**src/rtl/uart_cmd_decoder_pkg.sv**
```systemverilog
// Shared types and constants for the UART register-command decoder.
package uart_cmd_decoder_pkg;

  typedef enum logic [2:0] {
    ST_IDLE,
    ST_CMD,
    ST_DHI,
    ST_DLO,
    ST_CSUM,
    ST_EXEC,
    ST_TX_REQ,
    ST_TX_WAIT
  } dec_state_e;

  typedef enum logic [1:0] {
    HS_IDLE,
    HS_REQ,
    HS_WAIT
  } hs_state_e;

  localparam logic [7:0] ACK_BYTE     = 8'h06;
  localparam logic [7:0] NAK_BYTE     = 8'h15;
  localparam logic [7:0] SYNC_DEFAULT = 8'hA5;

  function automatic logic [7:0] frame_csum(input logic [7:0] cmd,
                                            input logic [7:0] dhi,
                                            input logic [7:0] dlo);
    return cmd ^ dhi ^ dlo;
  endfunction

endpackage

```
**src/rtl/uart_tx_handshake.sv**
```systemverilog
// Sends one response byte: holds opTxSend until the transmitter reports busy,
// then waits for busy to clear. Data is latched at start so it stays stable.
module uart_tx_handshake
  import uart_cmd_decoder_pkg::*;
(
  input  logic       ipClk,
  input  logic       Reset,
  input  logic       ipStart,
  input  logic [7:0] ipByte,
  input  logic       ipTxBusy,
  output logic [7:0] opTxData,
  output logic       opTxSend,
  output logic       opBusySeen,
  output logic       opDone
);

  hs_state_e  hs_q, hs_d;
  logic [7:0] data_q, data_d;
  logic       send_q, send_d;

  always_ff @(posedge ipClk) begin
    if (Reset) begin
      hs_q   <= HS_IDLE;
      data_q <= 8'h00;
      send_q <= 1'b0;
    end else begin
      hs_q   <= hs_d;
      data_q <= data_d;
      send_q <= send_d;
    end
  end

  always_comb begin
    hs_d   = hs_q;
    data_d = data_q;
    send_d = send_q;
    case (hs_q)
      HS_IDLE: begin
        if (ipStart) begin
          data_d = ipByte;
          send_d = 1'b1;
          hs_d   = HS_REQ;
        end
      end
      HS_REQ: begin
        if (ipTxBusy) begin
          send_d = 1'b0;
          hs_d   = HS_WAIT;
        end
      end
      HS_WAIT: begin
        if (!ipTxBusy) hs_d = HS_IDLE;
      end
      default: hs_d = HS_IDLE;
    endcase
  end

  assign opTxData   = data_q;
  assign opTxSend   = send_q;
  assign opBusySeen = (hs_q == HS_REQ) && ipTxBusy;
  assign opDone     = (hs_q == HS_WAIT) && !ipTxBusy;

endmodule

```
**src/rtl/uart_cmd_decoder.sv**
```systemverilog
// Decodes SYNC/CMD/DHI/DLO/CSUM frames into register strobes and ACK/NAK replies.
// Define CMD_DECODER_READBACK_EN to add register reads (opRegRe/ipRegRdData, 3-byte reply).
module uart_cmd_decoder
  import uart_cmd_decoder_pkg::*;
#(
  parameter logic [7:0]  SYNC_BYTE      = SYNC_DEFAULT,
  parameter int unsigned TIMEOUT_CYCLES = 8680
)(
  input  logic        ipClk,
  input  logic        Reset,
  input  logic [7:0]  ipRxData,
  input  logic        ipRxValid,
  output logic [7:0]  opTxData,
  output logic        opTxSend,
  input  logic        ipTxBusy,
`ifdef CMD_DECODER_READBACK_EN
  output logic        opRegRe,
  input  logic [15:0] ipRegRdData,
`endif
  output logic [6:0]  opRegAddr,
  output logic [15:0] opRegWrData,
  output logic        opRegWe
);

  localparam int TIMER_W = $clog2(TIMEOUT_CYCLES + 1);

  dec_state_e   state_q, state_d;
  logic [TIMER_W-1:0] timer_q, timer_d;
  logic         rx_prev_q, rx_prev_d;
  logic         byte_vld_q, byte_vld_d;
  logic [7:0]   byte_q, byte_d;
  logic [7:0]   cmd_q, cmd_d, dhi_q, dhi_d, dlo_q, dlo_d;
  logic [7:0]   resp_q, resp_d;
  logic [1:0]   idx_q, idx_d, last_idx_q, last_idx_d;
  logic         we_q, we_d;
  logic [7:0]   tx_byte;
  logic         hs_start, hs_busy_seen, hs_done;
  logic         csum_ok, timed_out;
`ifdef CMD_DECODER_READBACK_EN
  logic         re_q, re_d, rd_pend_q;
  logic [15:0]  rd_q, rd_d;
`endif

  always_ff @(posedge ipClk) begin
    if (Reset) begin
      state_q    <= ST_IDLE;
      timer_q    <= '0;
      rx_prev_q  <= 1'b1;  // a level already high at release is not a new byte
      byte_vld_q <= 1'b0;
      byte_q     <= 8'h00;
      cmd_q      <= 8'h00;
      dhi_q      <= 8'h00;
      dlo_q      <= 8'h00;
      resp_q     <= 8'h00;
      idx_q      <= 2'd0;
      last_idx_q <= 2'd0;
      we_q       <= 1'b0;
    end else begin
      state_q    <= state_d;
      timer_q    <= timer_d;
      rx_prev_q  <= rx_prev_d;
      byte_vld_q <= byte_vld_d;
      byte_q     <= byte_d;
      cmd_q      <= cmd_d;
      dhi_q      <= dhi_d;
      dlo_q      <= dlo_d;
      resp_q     <= resp_d;
      idx_q      <= idx_d;
      last_idx_q <= last_idx_d;
      we_q       <= we_d;
    end
  end

`ifdef CMD_DECODER_READBACK_EN
  always_ff @(posedge ipClk) begin
    if (Reset) begin
      re_q      <= 1'b0;
      rd_pend_q <= 1'b0;
      rd_q      <= 16'h0000;
    end else begin
      re_q      <= re_d;
      rd_pend_q <= re_q;
      rd_q      <= rd_d;
    end
  end

  assign rd_d = rd_pend_q ? ipRegRdData : rd_q;
`endif

  assign csum_ok   = (byte_q == frame_csum(cmd_q, dhi_q, dlo_q));
  assign timed_out = (timer_q == TIMER_W'(TIMEOUT_CYCLES));

  always_comb begin
    state_d    = state_q;
    timer_d    = '0;
    rx_prev_d  = ipRxValid;
    byte_vld_d = ipRxValid && !rx_prev_q;
    byte_d     = (ipRxValid && !rx_prev_q) ? ipRxData : byte_q;
    cmd_d      = cmd_q;
    dhi_d      = dhi_q;
    dlo_d      = dlo_q;
    resp_d     = resp_q;
    idx_d      = idx_q;
    last_idx_d = last_idx_q;
    we_d       = 1'b0;
    hs_start   = 1'b0;
`ifdef CMD_DECODER_READBACK_EN
    re_d       = 1'b0;
`endif
    case (state_q)
      ST_IDLE: begin
        if (byte_vld_q && byte_q == SYNC_BYTE) state_d = ST_CMD;
      end
      ST_CMD, ST_DHI, ST_DLO, ST_CSUM: begin
        timer_d = byte_vld_q ? '0 : timer_q + TIMER_W'(1);
        if (timed_out) begin
          timer_d = '0;
          state_d = ST_IDLE;
        end else if (byte_vld_q) begin
          case (state_q)
            ST_CMD: begin cmd_d = byte_q; state_d = ST_DHI; end
            ST_DHI: begin dhi_d = byte_q; state_d = ST_DLO; end
            ST_DLO: begin dlo_d = byte_q; state_d = ST_CSUM; end
            default: begin
              state_d    = ST_EXEC;
              timer_d    = '0;
              idx_d      = 2'd0;
              last_idx_d = 2'd0;
              resp_d     = NAK_BYTE;
              if (csum_ok && !cmd_q[7]) begin
                we_d   = 1'b1;
                resp_d = ACK_BYTE;
              end
`ifdef CMD_DECODER_READBACK_EN
              if (csum_ok && cmd_q[7]) begin
                re_d       = 1'b1;
                resp_d     = ACK_BYTE;
                last_idx_d = 2'd2;
              end
`endif
            end
          endcase
        end
      end
      ST_EXEC: state_d = ST_TX_REQ;
      ST_TX_REQ: begin
        hs_start = 1'b1;
        if (hs_busy_seen) state_d = ST_TX_WAIT;
      end
      ST_TX_WAIT: begin
        if (hs_done) begin
          if (idx_q == last_idx_q) begin
            state_d = ST_IDLE;
          end else begin
            idx_d   = idx_q + 2'd1;
            state_d = ST_TX_REQ;
          end
        end
      end
      default: state_d = ST_IDLE;
    endcase
  end

  always_comb begin
    tx_byte = resp_q;
`ifdef CMD_DECODER_READBACK_EN
    case (idx_q)
      2'd1:    tx_byte = rd_q[15:8];
      2'd2:    tx_byte = rd_q[7:0];
      default: tx_byte = resp_q;
    endcase
`endif
  end

  uart_tx_handshake u_tx_hs (
    .ipClk      (ipClk),
    .Reset      (Reset),
    .ipStart    (hs_start),
    .ipByte     (tx_byte),
    .ipTxBusy   (ipTxBusy),
    .opTxData   (opTxData),
    .opTxSend   (opTxSend),
    .opBusySeen (hs_busy_seen),
    .opDone     (hs_done)
  );

  assign opRegAddr   = cmd_q[6:0];
  assign opRegWrData = {dhi_q, dlo_q};
  assign opRegWe     = we_q;
`ifdef CMD_DECODER_READBACK_EN
  assign opRegRe     = re_q;
`endif

endmodule

```
**config.mk**
```make
export PLATFORM = ihp-sg13g2
export DESIGN_NAME = uart_cmd_decoder
export DESIGN_NICKNAME = d
export VERILOG_FILES = /design/src/rtl/uart_cmd_decoder_pkg.sv /design/src/rtl/uart_tx_handshake.sv /design/src/rtl/uart_cmd_decoder.sv
export SDC_FILE = /design/constraint.sdc
export NUM_CORES = 1
export LEC_CHECK = 0
export BUFFER_PORTS_ARGS = -buffer_cell sg13g2_buf_1
export CAP_MARGIN = 40
export CORE_MARGIN = 17
export CORE_UTILIZATION = 40
export CTS_CLUSTER_SIZE = 4
export DETAILED_ROUTE_END_ITERATION = 8
export PLACE_DENSITY_LB_ADDON = 0.25
export SYNTH_ARGS = -nofsm -noshare
export SYNTH_HDL_FRONTEND = slang
export SYNTH_SLANG_ARGS = --single-unit
```
**constraint.sdc**
```tcl
create_clock -name ipClk -period 3.5 [get_ports ipClk]
set_input_delay 0.7 -clock ipClk [delete_from_list [all_inputs] [get_ports ipClk]]
set_output_delay 0.7 -clock ipClk [all_outputs]
set_load 0.005 [all_outputs]
```
**ihp-sg13g2_excerpts/config.mk**
```make
# From ihp-sg13g2/config.mk (excerpt)
# The design's config.mk overrides what is set with ?=.
export DONT_USE_CELLS += \
sg13g2_lgcp_1 \
sg13g2_sighold \
sg13g2_slgcp_1 \
sg13g2_dfrbp_2
export CORE_MARGIN ?= 17.5
export PLACE_DENSITY ?= 0.65
export MIN_ROUTING_LAYER    ?= Metal2
export MAX_ROUTING_LAYER    ?= Metal5
```
**ihp-sg13g2_excerpts/tech.lef**
```lef
# From ihp-sg13g2/lef/sg13g2_tech.lef (excerpt)
LAYER Metal1
  TYPE ROUTING ;
  DIRECTION HORIZONTAL ;
  PITCH 0.42 ;
  WIDTH 0.16 ;
END Metal1
LAYER Metal2
  TYPE ROUTING ;
  DIRECTION VERTICAL ;
  PITCH 0.48 ;
  WIDTH 0.20 ;
END Metal2
LAYER Metal3
  TYPE ROUTING ;
  DIRECTION HORIZONTAL ;
  PITCH 0.42 ;
  WIDTH 0.20 ;
END Metal3
LAYER Metal4
  TYPE ROUTING ;
  DIRECTION VERTICAL ;
  PITCH 0.48 ;
  WIDTH 0.20 ;
END Metal4
LAYER Metal5
  TYPE ROUTING ;
  DIRECTION HORIZONTAL ;
  PITCH 0.42 ;
  WIDTH 0.20 ;
END Metal5
# From ihp-sg13g2/lef/sg13g2_stdcell.lef (excerpt)
SITE CoreSite
  CLASS CORE ;
  SIZE 0.48 BY 3.78 ;
END CoreSite
```
**ihp-sg13g2_excerpts/setRC.tcl**
```tcl
# From ihp-sg13g2/setRC.tcl (excerpt)
# kohm/um and pF/um, for estimates until the routed wires are extracted.
set_layer_rc -layer Metal2 -resistance 2.53519E-03 -capacitance 1.69121E-04
set_layer_rc -layer Metal3 -resistance 1.54329E-03 -capacitance 1.82832E-04
set_layer_rc -layer Metal4 -resistance 6.31424E-04 -capacitance 1.66454E-04
set_layer_rc -layer Metal5 -resistance 6.84051E-04 -capacitance 8.57431E-05
set_wire_rc -signal -resistance 2.07259E-03 -capacitance 1.73072E-04
set_wire_rc -clock -resistance 2.48603E-03 -capacitance 1.44812E-04
```
**ihp-sg13g2_excerpts/cells.lib**
```liberty
/* Parts of the Liberty data used for synthesis and timing (excerpt, values as in the source).
   Cells: for some kinds of gate, the type with the most instances after synthesis of the first run.
   Some cells of the worst setup path after layout of the first run are included. Some of that
   path's arcs have their delay table, with only the index points near the path's slews and loads.
   Of an arc's conditions, only those that set its delay on the path are kept. Everything else is
   left out. */
/* ihp-sg13g2/lib/sg13g2_stdcell_typ_1p20V_25C.lib */
library (sg13g2_stdcell_typ_1p20V_25C) {
  delay_model : table_lookup;
  capacitive_load_unit (1,pf);
  leakage_power_unit : "1pW";
  time_unit : "1ns";
  voltage_unit : "1V";
  nom_temperature : 25;
  nom_voltage : 1.2;
  operating_conditions (sg13g2_stdcell_typ_1p20V_25C) {
    process : 1;
    temperature : 25;
    voltage : 1.2;
  }
  lu_table_template (TIMING_DELAY_7x7ds1) {
    variable_1 : input_net_transition;
    variable_2 : total_output_net_capacitance;
  }
  cell (sg13g2_a21oi_1) {
    area : 9.072;
    cell_leakage_power : 114.477;
    pin (Y) {
      direction : "output";
      function : "!((A1*A2)+B1)";
    }
    pin (A1) {
      direction : "input";
      capacitance : 0.00301392;
    }
    pin (A2) {
      direction : "input";
      capacitance : 0.00304949;
    }
    pin (B1) {
      direction : "input";
      capacitance : 0.00287829;
    }
  }
  cell (sg13g2_a21oi_2) {
    area : 14.5152;
    pin (Y) {
      direction : "output";
      function : "!((A1*A2)+B1)";
      timing () {
        related_pin : "B1";
        timing_sense : negative_unate;
        timing_type : combinational;
        when : "(A1 * !A2)";
        cell_fall (TIMING_DELAY_7x7ds1) {
          index_1 ("0.0966, 0.174, 0.3294");
          index_2 ("0.001, 0.0468");
          values ( \
            "0.0394624, 0.119988", \
            "0.0497939, 0.154382", \
            "0.0622819, 0.205823" \
          );
        }
      }
    }
    pin (A1) {
      direction : "input";
      capacitance : 0.00581304;
    }
    pin (A2) {
      direction : "input";
      capacitance : 0.00608028;
    }
    pin (B1) {
      direction : "input";
      capacitance : 0.00564011;
    }
  }
  cell (sg13g2_buf_1) {
    area : 7.2576;
    pin (X) {
      direction : "output";
      function : "A";
      timing () {
        related_pin : "A";
        timing_sense : positive_unate;
        timing_type : combinational;
        cell_rise (TIMING_DELAY_7x7ds1) {
          index_1 ("0.0186, 0.0966, 0.174, 0.3294");
          index_2 ("0.0234, 0.039, 0.0648, 0.108");
          values ( \
            "0.115315, 0.158891, 0.230819, 0.350969", \
            "0.149228, 0.192875, 0.26469, 0.385024", \
            "0.170779, 0.214343, 0.286279, 0.406452", \
            "0.202704, 0.246186, 0.317797, 0.437829" \
          );
        }
      }
    }
    pin (A) {
      direction : "input";
      capacitance : 0.00226339;
    }
  }
  cell (sg13g2_dfrbpq_1) {
    area : 48.9888;
    cell_leakage_power : 510.516;
    pin (Q) {
      direction : "output";
      function : "IQ";
    }
    pin (CLK) {
      direction : "input";
      capacitance : 0.00276968;
    }
    pin (D) {
      direction : "input";
      capacitance : 0.00141962;
    }
    pin (RESET_B) {
      direction : "input";
      capacitance : 0.00508666;
    }
    ff (IQ,IQN) {
      clear : "RESET_B'";
      clocked_on : "CLK";
      next_state : "D";
    }
  }
  cell (sg13g2_nand2_1) {
    area : 7.2576;
    cell_leakage_power : 81.2456;
    pin (Y) {
      direction : "output";
      function : "!(A*B)";
    }
    pin (A) {
      direction : "input";
      capacitance : 0.00288593;
    }
    pin (B) {
      direction : "input";
      capacitance : 0.00297812;
    }
  }
  cell (sg13g2_o21ai_1) {
    area : 9.072;
    cell_leakage_power : 126.64;
    pin (Y) {
      direction : "output";
      function : "!((A1+A2)*B1)";
    }
    pin (A1) {
      direction : "input";
      capacitance : 0.00337155;
    }
    pin (A2) {
      direction : "input";
      capacitance : 0.0033406;
    }
    pin (B1) {
      direction : "input";
      capacitance : 0.00320963;
    }
  }
}
```
**Cells and area after synthesis of the first run, for the excerpt's cell types**

Instances and area:

| cell | count | total area (um2) |
|---|---|---|
| dfrbpq_1 | 63 | 3,086.3 |
| nand2_1 | 32 | 232.2 |
| o21ai_1 | 30 | 272.2 |
| a21oi_1 | 29 | 263.1 |
| a21oi_2 | 21 | 304.8 |
| buf_1 | 16 | 116.1 |
| types not in the excerpt (30) | 169 | 1,955.9 |
| total | 360 | 6,230.6 |

**Worst setup path after layout of the first run, arc by arc**

Extracted parasitics: loads include the wires, and delays are computed at the effective capacitance, not at the whole load.

- Kind: input to register
- Arrival at the input port: 0.7000 ns

Arc by arc:

| cell | pins | edges | input wire delay (ns) | input transition (ns) | load (pF) | arc delay (ns) |
|---|---|---|---|---|---|---|
| buf_1 | A -> X | rise -> rise | 0.0000 | 0.0001 | 0.0282 | 0.1204 |
| buf_1 | A -> X | rise -> rise | 0.0004 | 0.1209 | 0.0360 | 0.1906 |
| buf_1 | A -> X | rise -> rise | 0.0004 | 0.1522 | 0.0254 | 0.1701 |
| buf_1 | A -> X | rise -> rise | 0.0002 | 0.1100 | 0.0542 | 0.2384 |
| buf_1 | A -> X | rise -> rise | 0.0005 | 0.2251 | 0.0589 | 0.2799 |
| a21oi_2 | B1 -> Y | rise -> fall | 0.0006 | 0.2443 | 0.0035 | 0.0622 |

- Arrival: 1.7637 ns
- Required time: 3.6985 ns
- Slack: 1.9348 ns

==> impl_summary.md, run 1 <==
Run status
The run finished, with violations left. The final reports fail on max-fanout violations.

STA
The number of endpoints with negative hold slack in the final report is 0. Measured against its own limit, the worst slew margin works out to 83.94%. Setup repair after global routing left no endpoint under its margin. The actual slew at the worst max-slew pin is 0.4026 ns. The post-route setup TNS is 0 ns. The period utilization is 44.72%. The post-layout minimum cycle time is 1.565 ns. Between clock sinks in the finished design, the worst skew comes to 0.007332 ns.

The fmax is 638.9 MHz. Setup violations remaining at the end of the flow were counted as 0. The number of max-fanout violations in the final report is 1. The total count of max-transition violations in the final report came to 0.

Place
The placed instances occupy a cell area of 6751 sq um. The placed wire-length estimate after detailed placement is 8.196 mm. The congestion estimate from routability-driven global placement came to 0.4927. Input and output buffers added on the ports amount to 40.

Once placement completed, the tool counted placed cells totaling 460.

Routing
In the routed design, unresolved DRC markers number 0. The detailed router put a total of 5.853 mm of wire on Metal2. The amount of wire on Metal3 after detailed routing is 4.677 mm. In this run the remaining antenna-violating nets after routing total 0.

Summed over all nets, wire length on Metal4 after detailed routing comes to 175 microns. Dividing the detail-routed wire length by the instance count gives 22.40 microns. Dividing the detail-routed via count by the number of cells gives 5.605. The total vias in the final route is 2,679. The detailed-routing iteration count for the pre-antenna-repair pass is 4. For this block, the routed nets add up to 10.71 mm of wire. The uppermost layer routed is Metal4.

The first routing iteration left 139 violations.

Synthesis
In this run the mean area of a mapped cell was 17.31 sq um. For this run, the number of Yosys warnings is 1. Synthesis instantiated 36 different standard cells from the library.

The flip-flop and latch count after synthesis is 63. The most used flip-flop cell after synthesis is sg13g2_dfrbpq_1. Counting every instance in the synthesized netlist gives 360. sg13g2_dfrbpq_1 takes more of the synthesized area than any other cell. By area the synthesized netlist is led by sg13g2_dfrbpq_1 50%, sg13g2_xnor2_1 5.4%, sg13g2_a21oi_2 4.9%, sg13g2_nand3_1 4.4%, sg13g2_o21ai_1 4.4%. After synthesis, flip-flops and latches occupy 49.53% of the total area. The cell area that synthesis handed to floorplanning was 6231 sq um. The top cell type by area accounts for 49.53% of the synthesized area.

Critical path
The signal arrival time at the worst endpoint is 1.76 ns. The worst reg-to-reg setup slack is 1.95 ns. STA classifies the critical path startpoint as an input pin. The startpoint of the most critical register-to-register path is timer_q[6]. The worst setup path is captured at a flip-flop.

In this run the worst path has a maximum fanout of 8. The delay of the slowest critical-path stage is 0.28 ns. The length in cells of the worst reg-to-reg path is 7. The worst register-to-register path ends at cmd_q[5]. Together, buffers and inverters on the worst path number 5. The worst endpoint required time is 3.70 ns. The largest individual stage delay along the critical path comes from the cell sg13g2_buf_1. The startpoint-to-endpoint class of the critical path is input pin to flip-flop. Counting stages on the worst path, the most repeated cell is sg13g2_buf_1. Traced cell by cell, the critical path runs through buf_1, buf_1, buf_1, buf_1, buf_1, a21oi_2.

The top cell family by delay on the critical path is buffers and inverters.

Worst hold path
The endpoint of the worst hold-timing path is u_tx_hs.opTxSend. In this run the worst hold path is classified as flip-flop to flip-flop. Along the worst hold path, the cell count comes to 2. In this run the most critical hold path is launched from u_tx_hs.opTxSend.

Job
Across the run, the number of max-cap violations was 0.

Finish
The post-route netlist has 8.787% of its cells at a drive strength greater than 1. The number of standard cells in the layout, taps in and fillers out is 478. The library cell used most frequently in the layout, excluding fill and tap cells, is sg13g2_buf_1. The final design instance area without fill is 7149 sq um. The area growth from synthesis to layout is 14.74%. The count of nets after finishing is 491. In the layout the commonest cells are 66 x sg13g2_buf_1, 63 x sg13g2_dfrbpq_1, 63 x sg13g2_tiehi.

The number of antenna diodes in the final layout is 0.

Clock tree
The clock reaches the later pin of the worst-skew pair after 0.33 ns. The count of hold buffers inserted by post-cts repair is 0. The sink count of the clock tree is 63. Clock-pin slew was measured on the worst setup and hold paths at 0.03 ns. The TritonCTS clock tree is done. The longest clock path from root to sink contains 2 buffers. The post-CTS resize count is 0.

The number of buffers added by the clock tree synthesis step is 17. Buffers added to address setup during post-CTS repair amount to 0. The number of H-tree levels is 4. The buffer type at the clock tree root is sg13g2_buf_4.

Floorplanning
The floorplan step defined a die boundary enclosing 25,220 sq um. The floorplan step defined a core boundary enclosing 15,040 sq um. The die height is 158.8 microns. The boundary pin count is 45. The number of cell rows is 32. The width of the die is 158.8 microns. For this configuration, the core starts out at a cell density of 41.43%. The tap cell count is 0.

Power and ir drop
The overall power after layout is 1.815 mW. The peak supply drop is 5.813 mV. The leakage power is 516.2 nW. The power density of the placed cells is 253.9 nW/um^2.

Global route
The largest net degree at the start of global routing is 17. The global-route usage over all layers is 6.134%. The wire length of the first global-routing pass is 17.82 mm. Global routing finished with a remaining overflow of 0. The initial antenna violation count is 0. The number of global-route vias before repair is 2,859.
[tightest hold or removal path: stages (launching register included)]
cell	delay, ns
sg13g2_dfrbpq_1	0.17
sg13g2_nand2_1	0.04
sg13g2_a21oi_1	0.05
[final cells by class]
type | instances | area (sq um)
clock buffer | 17 | 391.9
clock inverter | 1 | 5.443
fill | 923 | 7889
inverter | 7 | 38.10
multi-input combinational | 257 | 2662
sequential | 63 | 3086
tie | 67 | 486.3
timing repair buffer | 66 | 479.0
[state kept, by name, indices dropped and copies added, names as in the netlist, 3 cells and up]
signal,count
dlo_q,8
dhi_q,8
timer_q,14
cmd_q,8
resp_q,3
byte_q,8
u_tx_hs.opTxData,3
state_q,3
[worst max-delay path by stage]
stage	from	endpoint	depth (start not counted)
global placement	Reset	cmd_q[5]	6
floorplan	Reset	dhi_q[0]	4
detailed placement	Reset	cmd_q[6]	6
global route	timer_q[5]	dhi_q[4]	7
CTS	Reset	cmd_q[6]	6
finish	Reset	cmd_q[6]	6
[cells by family after synthesis]
kind of cell	after synthesis	share of synthesized area [%]
AOI/OAI and AO/OA	87	14.94
buffers and inverters	38	7.513
muxes	1	0.2912
DFF	63	49.53
and+or+nand+nor	131	18.64
xor gates and xnor gates	38	8.853
other	2	0.2330
[layer usage]
layer | vias up | track usage, %
Metal4 | 0 | 0
Metal2 | 1192 | 15.32
Metal1 | 1445 | -
Metal5 | - | 0
Metal3 | 42 | 9.857
[per-stage QoR]
step | setup slack (ns) | utilization [%] | hold slack (ns)
floorplan | 2.117 | - | 0.2714
global placement | 1.616 | 44.90 | 0.2899
detailed placement | 1.569 | 44.90 | 0.2945
CTS | 1.913 | 47.54 | 0.3030
global route | 1.806 | 47.54 | 0.3320
finish | 1.935 | 47.54 | 0.2987
[report_power, final]
part	total, mW	switching (mW)	internal, mW
clock network	0.541	0.197	0.344
registers	1.03	0.0227	1.01
logic	0.241	0.161	0.0802
[cells in the mapped netlist, types with 2 or more instances]
master and count:
sg13g2_dfrbpq_1 63, sg13g2_buf_4 5, sg13g2_nand3_1 30, sg13g2_a221oi_1 2, sg13g2_or2_1 2, sg13g2_nand2_1 32, sg13g2_nand4_1 5, sg13g2_a21oi_1 29
sg13g2_nor2b_1 6, sg13g2_a21oi_2 21, sg13g2_o21ai_1 30, sg13g2_buf_8 5, sg13g2_xor2_1 15, sg13g2_and2_1 3, sg13g2_or4_1 3, sg13g2_buf_2 2
sg13g2_nor4_1 5, sg13g2_a21o_1 4, sg13g2_buf_1 16, sg13g2_nor3_1 5, sg13g2_inv_1 7, sg13g2_nand2b_1 10, sg13g2_nor2_1 23, sg13g2_buf_16 2
sg13g2_nand3b_1 2, sg13g2_xnor2_1 23
Note: power is estimated with default switching activity, not from simulation.
==> run 2: changes to the inputs <==
==> constraint.sdc (replaced) <==
create_clock -name ipClk -period 1.35 [get_ports ipClk]
set_input_delay 0.27 -clock ipClk [delete_from_list [all_inputs] [get_ports ipClk]]
set_output_delay 0.27 -clock ipClk [all_outputs]
set_load 0.005 [all_outputs]
==> run 2 against run 1 <==
Effect of this change: the run still ends with max-fanout violations unresolved; die area unchanged; via count increased by 2.5%; global-route usage increased by 0.17 points; clock power increased to 2.6 times the previous value; worst setup slack got worse by 1.8 ns.
==> impl_summary.md, run 2 (synthesis gave the netlist of run 1 again) <==
Critical path
The startpoint-to-endpoint class of the critical path was flip-flop to flip-flop (was input pin to flip-flop). The library cell contributing the largest single delay on the critical path is sg13g2_or4_1 (was sg13g2_buf_1). The critical path's most frequent cell is sg13g2_a21oi_2 (was sg13g2_buf_1). The critical path capture point was dlo_q[6] (was cmd_q[6]).

The type of element capturing the critical path is a flip-flop (unchanged). Ordered cell list for the critical path: or4_1, nor3_2, buf_1, a21oi_2, buf_2, nand3_1, a21oi_2 (was buf_1, buf_1, buf_1, buf_1, buf_1, a21oi_2). The end of the worst register-to-register path was dlo_q[6] (was cmd_q[5]).

The length in cells of the worst reg-to-reg path came to 7 (unchanged). The startpoint of the most critical register-to-register path was timer_q[2] (was timer_q[6]). The signal arrival time at the worst endpoint is 1.46 ns (was 1.76 ns). The first element of the critical path is timer_q[2] (was Reset). The delay of the slowest critical-path stage is 0.22 ns (was 0.28 ns). The worst reg-to-reg setup slack is 0.09 ns (was 1.95 ns). The nature of the critical path startpoint is a flip-flop (was input pin).

The worst endpoint required time was 1.56 ns (was 3.70 ns). The highest fanout seen on the critical path is 7 (was 8).

Routing
The detailed-routing iteration count for the pre-antenna-repair pass is 4 (unchanged). The detailed-route vias per instance came to 5.512 (was 5.605). The post-route DRC violation count is 0 (unchanged). The routed length per placed instance was 22.01 microns (was 22.40 microns).

The count of antenna-violating nets left after detailed routing is 0 (unchanged). The detailed router's first-iteration violation count is 144 (was 139). The total vias in the final route is 2,745 (was 2,679).

The final wirelength is 10.96 mm (was 10.71 mm).

Floorplanning
The boundary pin count is 45 (unchanged). The die footprint is 25,220 sq um (unchanged). The width of the die is 158.8 microns (unchanged).

The placeable core region came to 15,040 sq um (unchanged). The tap cell count came to 0 (unchanged). The die height is 158.8 microns (unchanged). The starting utilization of the core area was 41.43% (unchanged).

The number of cell rows is 32 (unchanged).

STA
The post-route setup TNS is 0 ns (unchanged). The number of endpoints with negative hold slack in the final report is 0 (unchanged). The total count of max-transition violations in the final report is 0 (unchanged).

The number of max-fanout violations in the final report is 1 (unchanged). The actual slew at the worst max-slew pin is 0.2865 ns (was 0.4026 ns). The fmax is 796.7 MHz. Of the available clock period, the critical path in the final layout requires 92.97%.

The total of endpoints with negative setup slack in the final report is 0 (unchanged). The worst path needs 1.255 ns of the cycle, external delays included. The max-slew headroom at the worst pin was 88.58% (was 83.94%). The worst clock skew is 0.005341 ns (was 0.007332 ns).

The worst path setup slack after routing is 0.09487 ns (was 1.935 ns).

Finish
The number of flip-flops under the largest register name came to 14 (unchanged). Top library cells by usage in the layout, fill and taps aside: 77 x sg13g2_buf_1, 63 x sg13g2_dfrbpq_1, 63 x sg13g2_tiehi (was 66 x sg13g2_buf_1, 63 x sg13g2_dfrbpq_1, 63 x sg13g2_tiehi). The final antenna diode count is 0 (unchanged). The relative area change from synthesis to final layout is 17.79% (was 14.74%). The leading cell type in the layout, fill and taps excluded is sg13g2_buf_1 (unchanged). The number of standard cells in the layout, taps in and fillers out is 498 (was 478).

The largest register by flop count was timer_q (unchanged). The share of post-route cells with drive strength above 1 was 10.64% (was 8.787%). The count of nets after finishing came to 511 (was 491).

Global route
The wire length of the first global-routing pass is 18.35 mm (was 17.82 mm). The global-route usage over all layers was 6.305% (was 6.134%). The number of global-route vias before repair was 2,935 (was 2,859).

The initial antenna violation count is 0 (unchanged). The aggregate global routing overflow came to 0 (unchanged). The largest net degree at the start of global routing was 17 (unchanged).

Clock tree
The number of buffers added by the clock tree synthesis step is 17 (unchanged). The maximum root-to-sink buffer count is 2 (unchanged). The sink count of the clock tree was 63 (unchanged).

The number of H-tree levels is 4 (unchanged). The clock slew seen by the registers of the worst setup and hold paths is 0.03 ns (about the same). The clock latency on the worst-skew pair is 0.33 ns (about the same). The buffer type at the clock tree root was sg13g2_buf_4 (unchanged).

The TritonCTS clock tree is done (unchanged).

Power and ir drop
The peak supply drop was 8.558 mV (was 5.813 mV). The leakage power is 507.2 nW (was 516.2 nW). The overall power after layout is 4.763 mW (was 1.815 mW). The power density of the placed cells is 648.9 nW/um^2 (was 253.9 nW/um^2).

Job
The max-capacitance violation count was 0 (unchanged).

Place
The number of placed instances, taps included is 477 (was 460). The pre-CTS worst setup slack is -0.01469 ns (was 1.569 ns). The placer's final routability congestion estimate is 0.4935 (was 0.4927). The count of buffers from port buffering is 40 (unchanged). The placed wire-length estimate after detailed placement was 8.546 mm (was 8.196 mm).

Run status
Violations in the final reports: max-fanout violations (unchanged). Result of the run: finished, violations left (unchanged).

Worst hold path
The kind of path behind the tightest hold check was input pin to flip-flop (was flip-flop to flip-flop).
run 2: how the worst min path moves through the flow:
| stage | startpoint | to | slack, ns | cells past startpoint |
|---|---|---|---|---|
| floorplan | resp_q[1] | resp_q[1] | 0.27 | 2 |
| global placement | u_tx_hs.opTxSend | u_tx_hs.opTxSend | 0.29 | 2 |
| detailed placement | u_tx_hs.opTxSend | u_tx_hs.opTxSend | 0.30 | 2 |
| CTS | ipRxData[2] | byte_q[2] | 0.09 | 3 |
| global route | ipRxData[2] | byte_q[2] | 0.09 | 3 |
| finish | ipRxData[2] | byte_q[2] | 0.10 | 3 |
run 2: cell type report:
class / count / area [sq um]
fillers: 905 / 7699
flip-flops and latches: 63 / 3086
multi-input cells: 257 / 2669
repair buffers: 86 / 662.3
tie cells: 67 / 486.3
clock buffers: 17 / 391.9
inverters: 7 / 38.10
clock inverters: 1 / 5.443
run 2: routing by layer:
metal | track usage [%] | vias to the layer above | wire [microns] | part of all wire, %
Metal3 | 9.694 | 57 | 4715 | 43
Metal2 | 16.23 | 1206 | 6041 | 55
Metal1 | - | 1482 | - | -
Metal4 | 0.08916 | 0 | 202 | 1.8
Metal5 | 0 | - | 0 | 0
run 2: power breakdown:
part	total [mW]	switching, mW	internal [mW]
Clock	1.40	0.510	0.893
Combinational	0.679	0.431	0.247
Sequential	2.68	0.0608	2.62
Total	4.76	1.00	3.76
run 2: worst max-delay path, delay by kind of cell (launching register included):
| kind | cells | cell delay [ns] |
|---|---|---|
| simple gates | 3 | 0.41 |
| buf+inv | 2 | 0.32 |
| flops | 1 | 0.21 |
| compound gates | 2 | 0.21 |
run 2: through the flow:
stage	hold slack, ns	area, sq um	utilization, %
6_report	0.1022	7339	48.81
5_1_grt	0.08993	7339	48.81
4_1_cts	0.08758	7303	48.56
3_5_place_dp	0.2958	6904	45.91
2_1_floorplan	0.2714	6702	-
3_3_place_gp	0.2870	6904	45.91
run 2: repair_timing:
action / in CTS / in global routing
gates resized for setup: 1 / 4
pin swaps: 0 / 3
setup endpoints to repair: 16 / 40
setup buffers: 0 / 3
hold buffers: 0 / 0
==> run 3: changes to the inputs <==
--- a/config.mk
+++ b/config.mk
@@ -11,6 +11,7 @@
 export CORE_UTILIZATION = 40
 export CTS_CLUSTER_SIZE = 4
 export DETAILED_ROUTE_END_ITERATION = 8
+export GPL_TIMING_DRIVEN = 0
 export PLACE_DENSITY_LB_ADDON = 0.25
 export SYNTH_ARGS = -nofsm -noshare
 export SYNTH_HDL_FRONTEND = slang
==> run 3 against run 2 <==
Effect of this change: the run still ends with max-fanout violations unresolved; register-to-register slack got worse by 0.09 ns; clock-buffer cell count stayed put; die area stayed put; global-route usage rose by 0.37 points; sequential power barely moved; flip-flop and latch count unchanged; final cell count rose by 8.0%.
==> impl_summary.md, run 3 (synthesis gave the netlist of run 1 again) <==
Power and ir drop
The cell internal power dissipation is 3.922 mW (was 3.760 mW). The power density of the placed cells is 623.1 nW/um^2 (was 648.9 nW/um^2). The leakage power came to 476.2 nW (was 507.2 nW). The net switching power figure was 1.067 mW (was 1.002 mW).

The combinational share of power is 18.5% (was 14.2%). The net switching share of the total power is 21.38% (was 21.03%). The relative contribution of the clock network to total power came to 28.1% (was 29.5%). The peak supply drop is 12.97 mV (was 8.558 mV). The part of the power in registers is 53.5% (was 56.3%).

Floorplanning
The width of the die was 158.8 microns (unchanged). The boundary pin count is 45 (unchanged). The placeable core region is 15,040 sq um (unchanged). The number of cell rows is 32 (unchanged). The die footprint came to 25,220 sq um (unchanged). The starting utilization of the core area is 41.43% (unchanged). The tap cell count was 0 (unchanged). The die height is 158.8 microns (unchanged).

Clock tree
The maximum root-to-sink buffer count was 2 (unchanged). The buffer type at the clock tree root is sg13g2_buf_4 (unchanged). The clock latency on the worst-skew pair came to 0.33 ns (about the same). The count of hold buffers inserted by post-cts repair is 0 (unchanged).

The TritonCTS clock tree is done (unchanged). The number of H-tree levels is 4 (unchanged). The clock slew seen by the registers of the worst setup and hold paths was 0.03 ns (about the same). The sink count of the clock tree is 63 (unchanged).

The number of buffers added by the clock tree synthesis step is 17 (unchanged).

Critical path
The library cell contributing the largest single delay on the critical path was sg13g2_or4_1 (unchanged). The number of cells on the critical path is 10 (was 7). The worst endpoint required time is 1.55 ns (was 1.56 ns). The startpoint-to-endpoint class of the critical path is flip-flop to flip-flop (unchanged). Ordered cell list for the critical path: or4_1, nor3_2, buf_2, buf_8, a21o_1, buf_8, buf_16, buf_16, o21ai_1, a21oi_2 (was or4_1, nor3_2, buf_1, a21oi_2, buf_2, nand3_1, a21oi_2). The nature of the critical path startpoint is a flip-flop (unchanged). The top cell family by delay on the critical path is buffers and inverters (was simple AND/OR/NAND/NOR gates). The length in cells of the worst reg-to-reg path is 10 (was 7). The highest fanout seen on the critical path is 8 (was 7). The sum of buffers and inverters on the critical path is 5 (was 2). The type of element capturing the critical path is a flip-flop (unchanged). The delay of the slowest critical-path stage is 0.21 ns (was 0.22 ns). The signal arrival time at the worst endpoint is 1.55 ns (was 1.46 ns).

Place
The placer's final routability congestion estimate came to 0.4925 (was 0.4935). The pre-CTS worst setup slack is -0.3511 ns (was -0.01469 ns). The placed wire-length estimate after detailed placement is 8.796 mm (was 8.546 mm). The count of buffers from port buffering is 39 (was 40).

STA
The number of max-fanout violations in the final report was 1 (unchanged). The worst clock skew was 0.007120 ns (was 0.005341 ns). The max-slew headroom at the worst pin is 86.02% (was 88.58%).

The post-layout minimum cycle time was 1.347 ns (was 1.255 ns). The fmax is 742.3 MHz (was 796.7 MHz). The total count of max-transition violations in the final report is 0 (unchanged). The period utilization was 99.79% (was 92.97%). The worst path setup slack after routing was 0.002898 ns (was 0.09487 ns). The actual slew at the worst max-slew pin is 0.3504 ns (was 0.2865 ns). The total of endpoints with negative setup slack in the final report is 0 (unchanged). The number of endpoints with negative hold slack in the final report was 0 (unchanged).

Setup repair after global routing could not meet its margin everywhere.

Global route
The aggregate global routing overflow is 0 (unchanged). The global-route usage over all layers was 6.676% (was 6.305%). The largest net degree at the start of global routing came to 17 (unchanged). The most used routing layer is Metal2 (unchanged). The Metal4 routing resource usage after global routing was 0% (was 0.08916%). The Metal2 usage in global routing is 16.99% (was 16.23%).

The initial antenna violation count is 0 (unchanged). The number of global-route vias before repair is 3,015 (was 2,935). The Metal3 track demand over resource in global routing is 10.48% (was 9.694%). The wire length of the first global-routing pass is 19.30 mm (was 18.35 mm).

Finish
The area taken by flip-flops and latches is 3097 sq um (was 3086 sq um). The total area of multi-input combinational cells is 2694 sq um (was 2669 sq um). The largest register by flop count is timer_q (unchanged). Top library cells by usage in the layout, fill and taps aside: 93 x sg13g2_buf_1, 63 x sg13g2_tiehi, 57 x sg13g2_dfrbpq_1 (was 77 x sg13g2_buf_1, 63 x sg13g2_dfrbpq_1, 63 x sg13g2_tiehi). The leading cell type in the layout, fill and taps excluded was sg13g2_buf_1 (unchanged). The final antenna diode count is 0 (unchanged).

The count of nets after finishing is 551 (was 511). The relative area change from synthesis to final layout is 28.51% (was 17.79%). The number of filler cells placed in the layout is 878 (was 905).

The share of post-route cells with drive strength above 1 is 15.99% (was 10.64%). The number of flip-flops under the largest register name was 14 (unchanged). The end-of-flow core utilization came to 53.25% (was 48.81%).

Worst hold path
The kind of path behind the tightest hold check is input pin to flip-flop (unchanged). The number of stages on the worst hold path is 3 (unchanged).

Routing
The detailed router's first-iteration violation count is 130 (was 144). The total vias in the final route came to 2,891 (was 2,745). The Metal4 layer wire length in the routed design is 380 microns (was 202 microns). The detailed-route vias per instance is 5.374 (was 5.512). The routed length per placed instance came to 22.72 microns (was 22.01 microns).

The detailed-routing iteration count for the pre-antenna-repair pass is 4 (unchanged). The final wirelength is 12.22 mm (was 10.96 mm). The sum of routed wire segments on Metal2 is 6.642 mm (was 6.041 mm). The amount of wire on Metal3 after detailed routing is 5.201 mm (was 4.715 mm). The count of antenna-violating nets left after detailed routing is 0 (unchanged).

The post-route DRC violation count is 0 (unchanged).

Run status
Result of the run: finished, violations left (unchanged). Violations in the final reports: max-fanout violations (unchanged).

Job
The max-capacitance violation count came to 0 (unchanged).
run 3: stage by stage:
step | TNS, ns | instances | hold slack, ns | instance area (sq um) | total power [mW]
global route | -1.447 | 538 | 0.07817 | 8007 | 5.214
finish | 0 | 538 | 0.1028 | 8007 | 4.989
detailed placement | -8.191 | 484 | 0.2927 | 7131 | 3.444
global placement | -6.496 | 464 | 0.2840 | 6985 | 3.391
floorplan | 0 | 425 | 0.2714 | 6702 | 3.234
CTS | 0 | 525 | 0.08532 | 7778 | 4.948
run 3: worst register-to-register path: cells and delay by family (launching register included):
family / cells / stage delay [ns]
AOI/OAI and AO/OA: 3 / 0.28
buffers and inverters: 5 / 0.43
DFF: 1 / 0.20
and+or+nand+nor: 2 / 0.31
run 3: cell type report:
cell class              instances  share of cell area, %
plain buffers                  31                  5.370
clock buffers                  17                  4.895
clock inverters                 1                0.06798
inverters                       7                 0.4759
multi-input cells             257                  33.65
flip-flops and latches         63                  38.68
tie cells                      67                  6.073
repair buffers                 95                  10.79
run 3: repair_timing:
action | in CTS | in global routing
setup endpoints to repair | 41 | 36
setup buffers | 24 | 14
pin swaps | 5 | 27
resized for setup | 23 | 16
run 3: path summary, 6_finish.rpt:
| kind | start | end | slack [ns] |
|---|---|---|---|
| worst max-delay path | timer_q[9] | dlo_q[3] | 0.003 |
| worst min-delay path | ipRxData[1] | byte_q[1] | 0.10 |
| worst max register to register | timer_q[9] | dlo_q[3] | 0.003 |
| worst min register to register | u_tx_hs.opTxSend | u_tx_hs.opTxSend | 0.30 |
run 3: power by group through the flow:
stage,sequential (mW),clock (mW),combinational [mW]
2_1_floorplan,2.68,0,0.559
3_3_place_gp,2.69,0,0.703
3_5_place_dp,2.69,0,0.754
4_1_cts,2.67,1.44,0.841
5_1_grt,2.67,1.53,1.01
6_report,2.67,1.40,0.921
run 3: layer usage:
| metal | vias to the layer above | part of all wire, % |
|---|---|---|
| Metal5 | - | 0 |
| Metal2 | 1271 | 54 |
| Metal1 | 1567 | - |
| Metal4 | 0 | 3.1 |
| Metal3 | 53 | 43 |
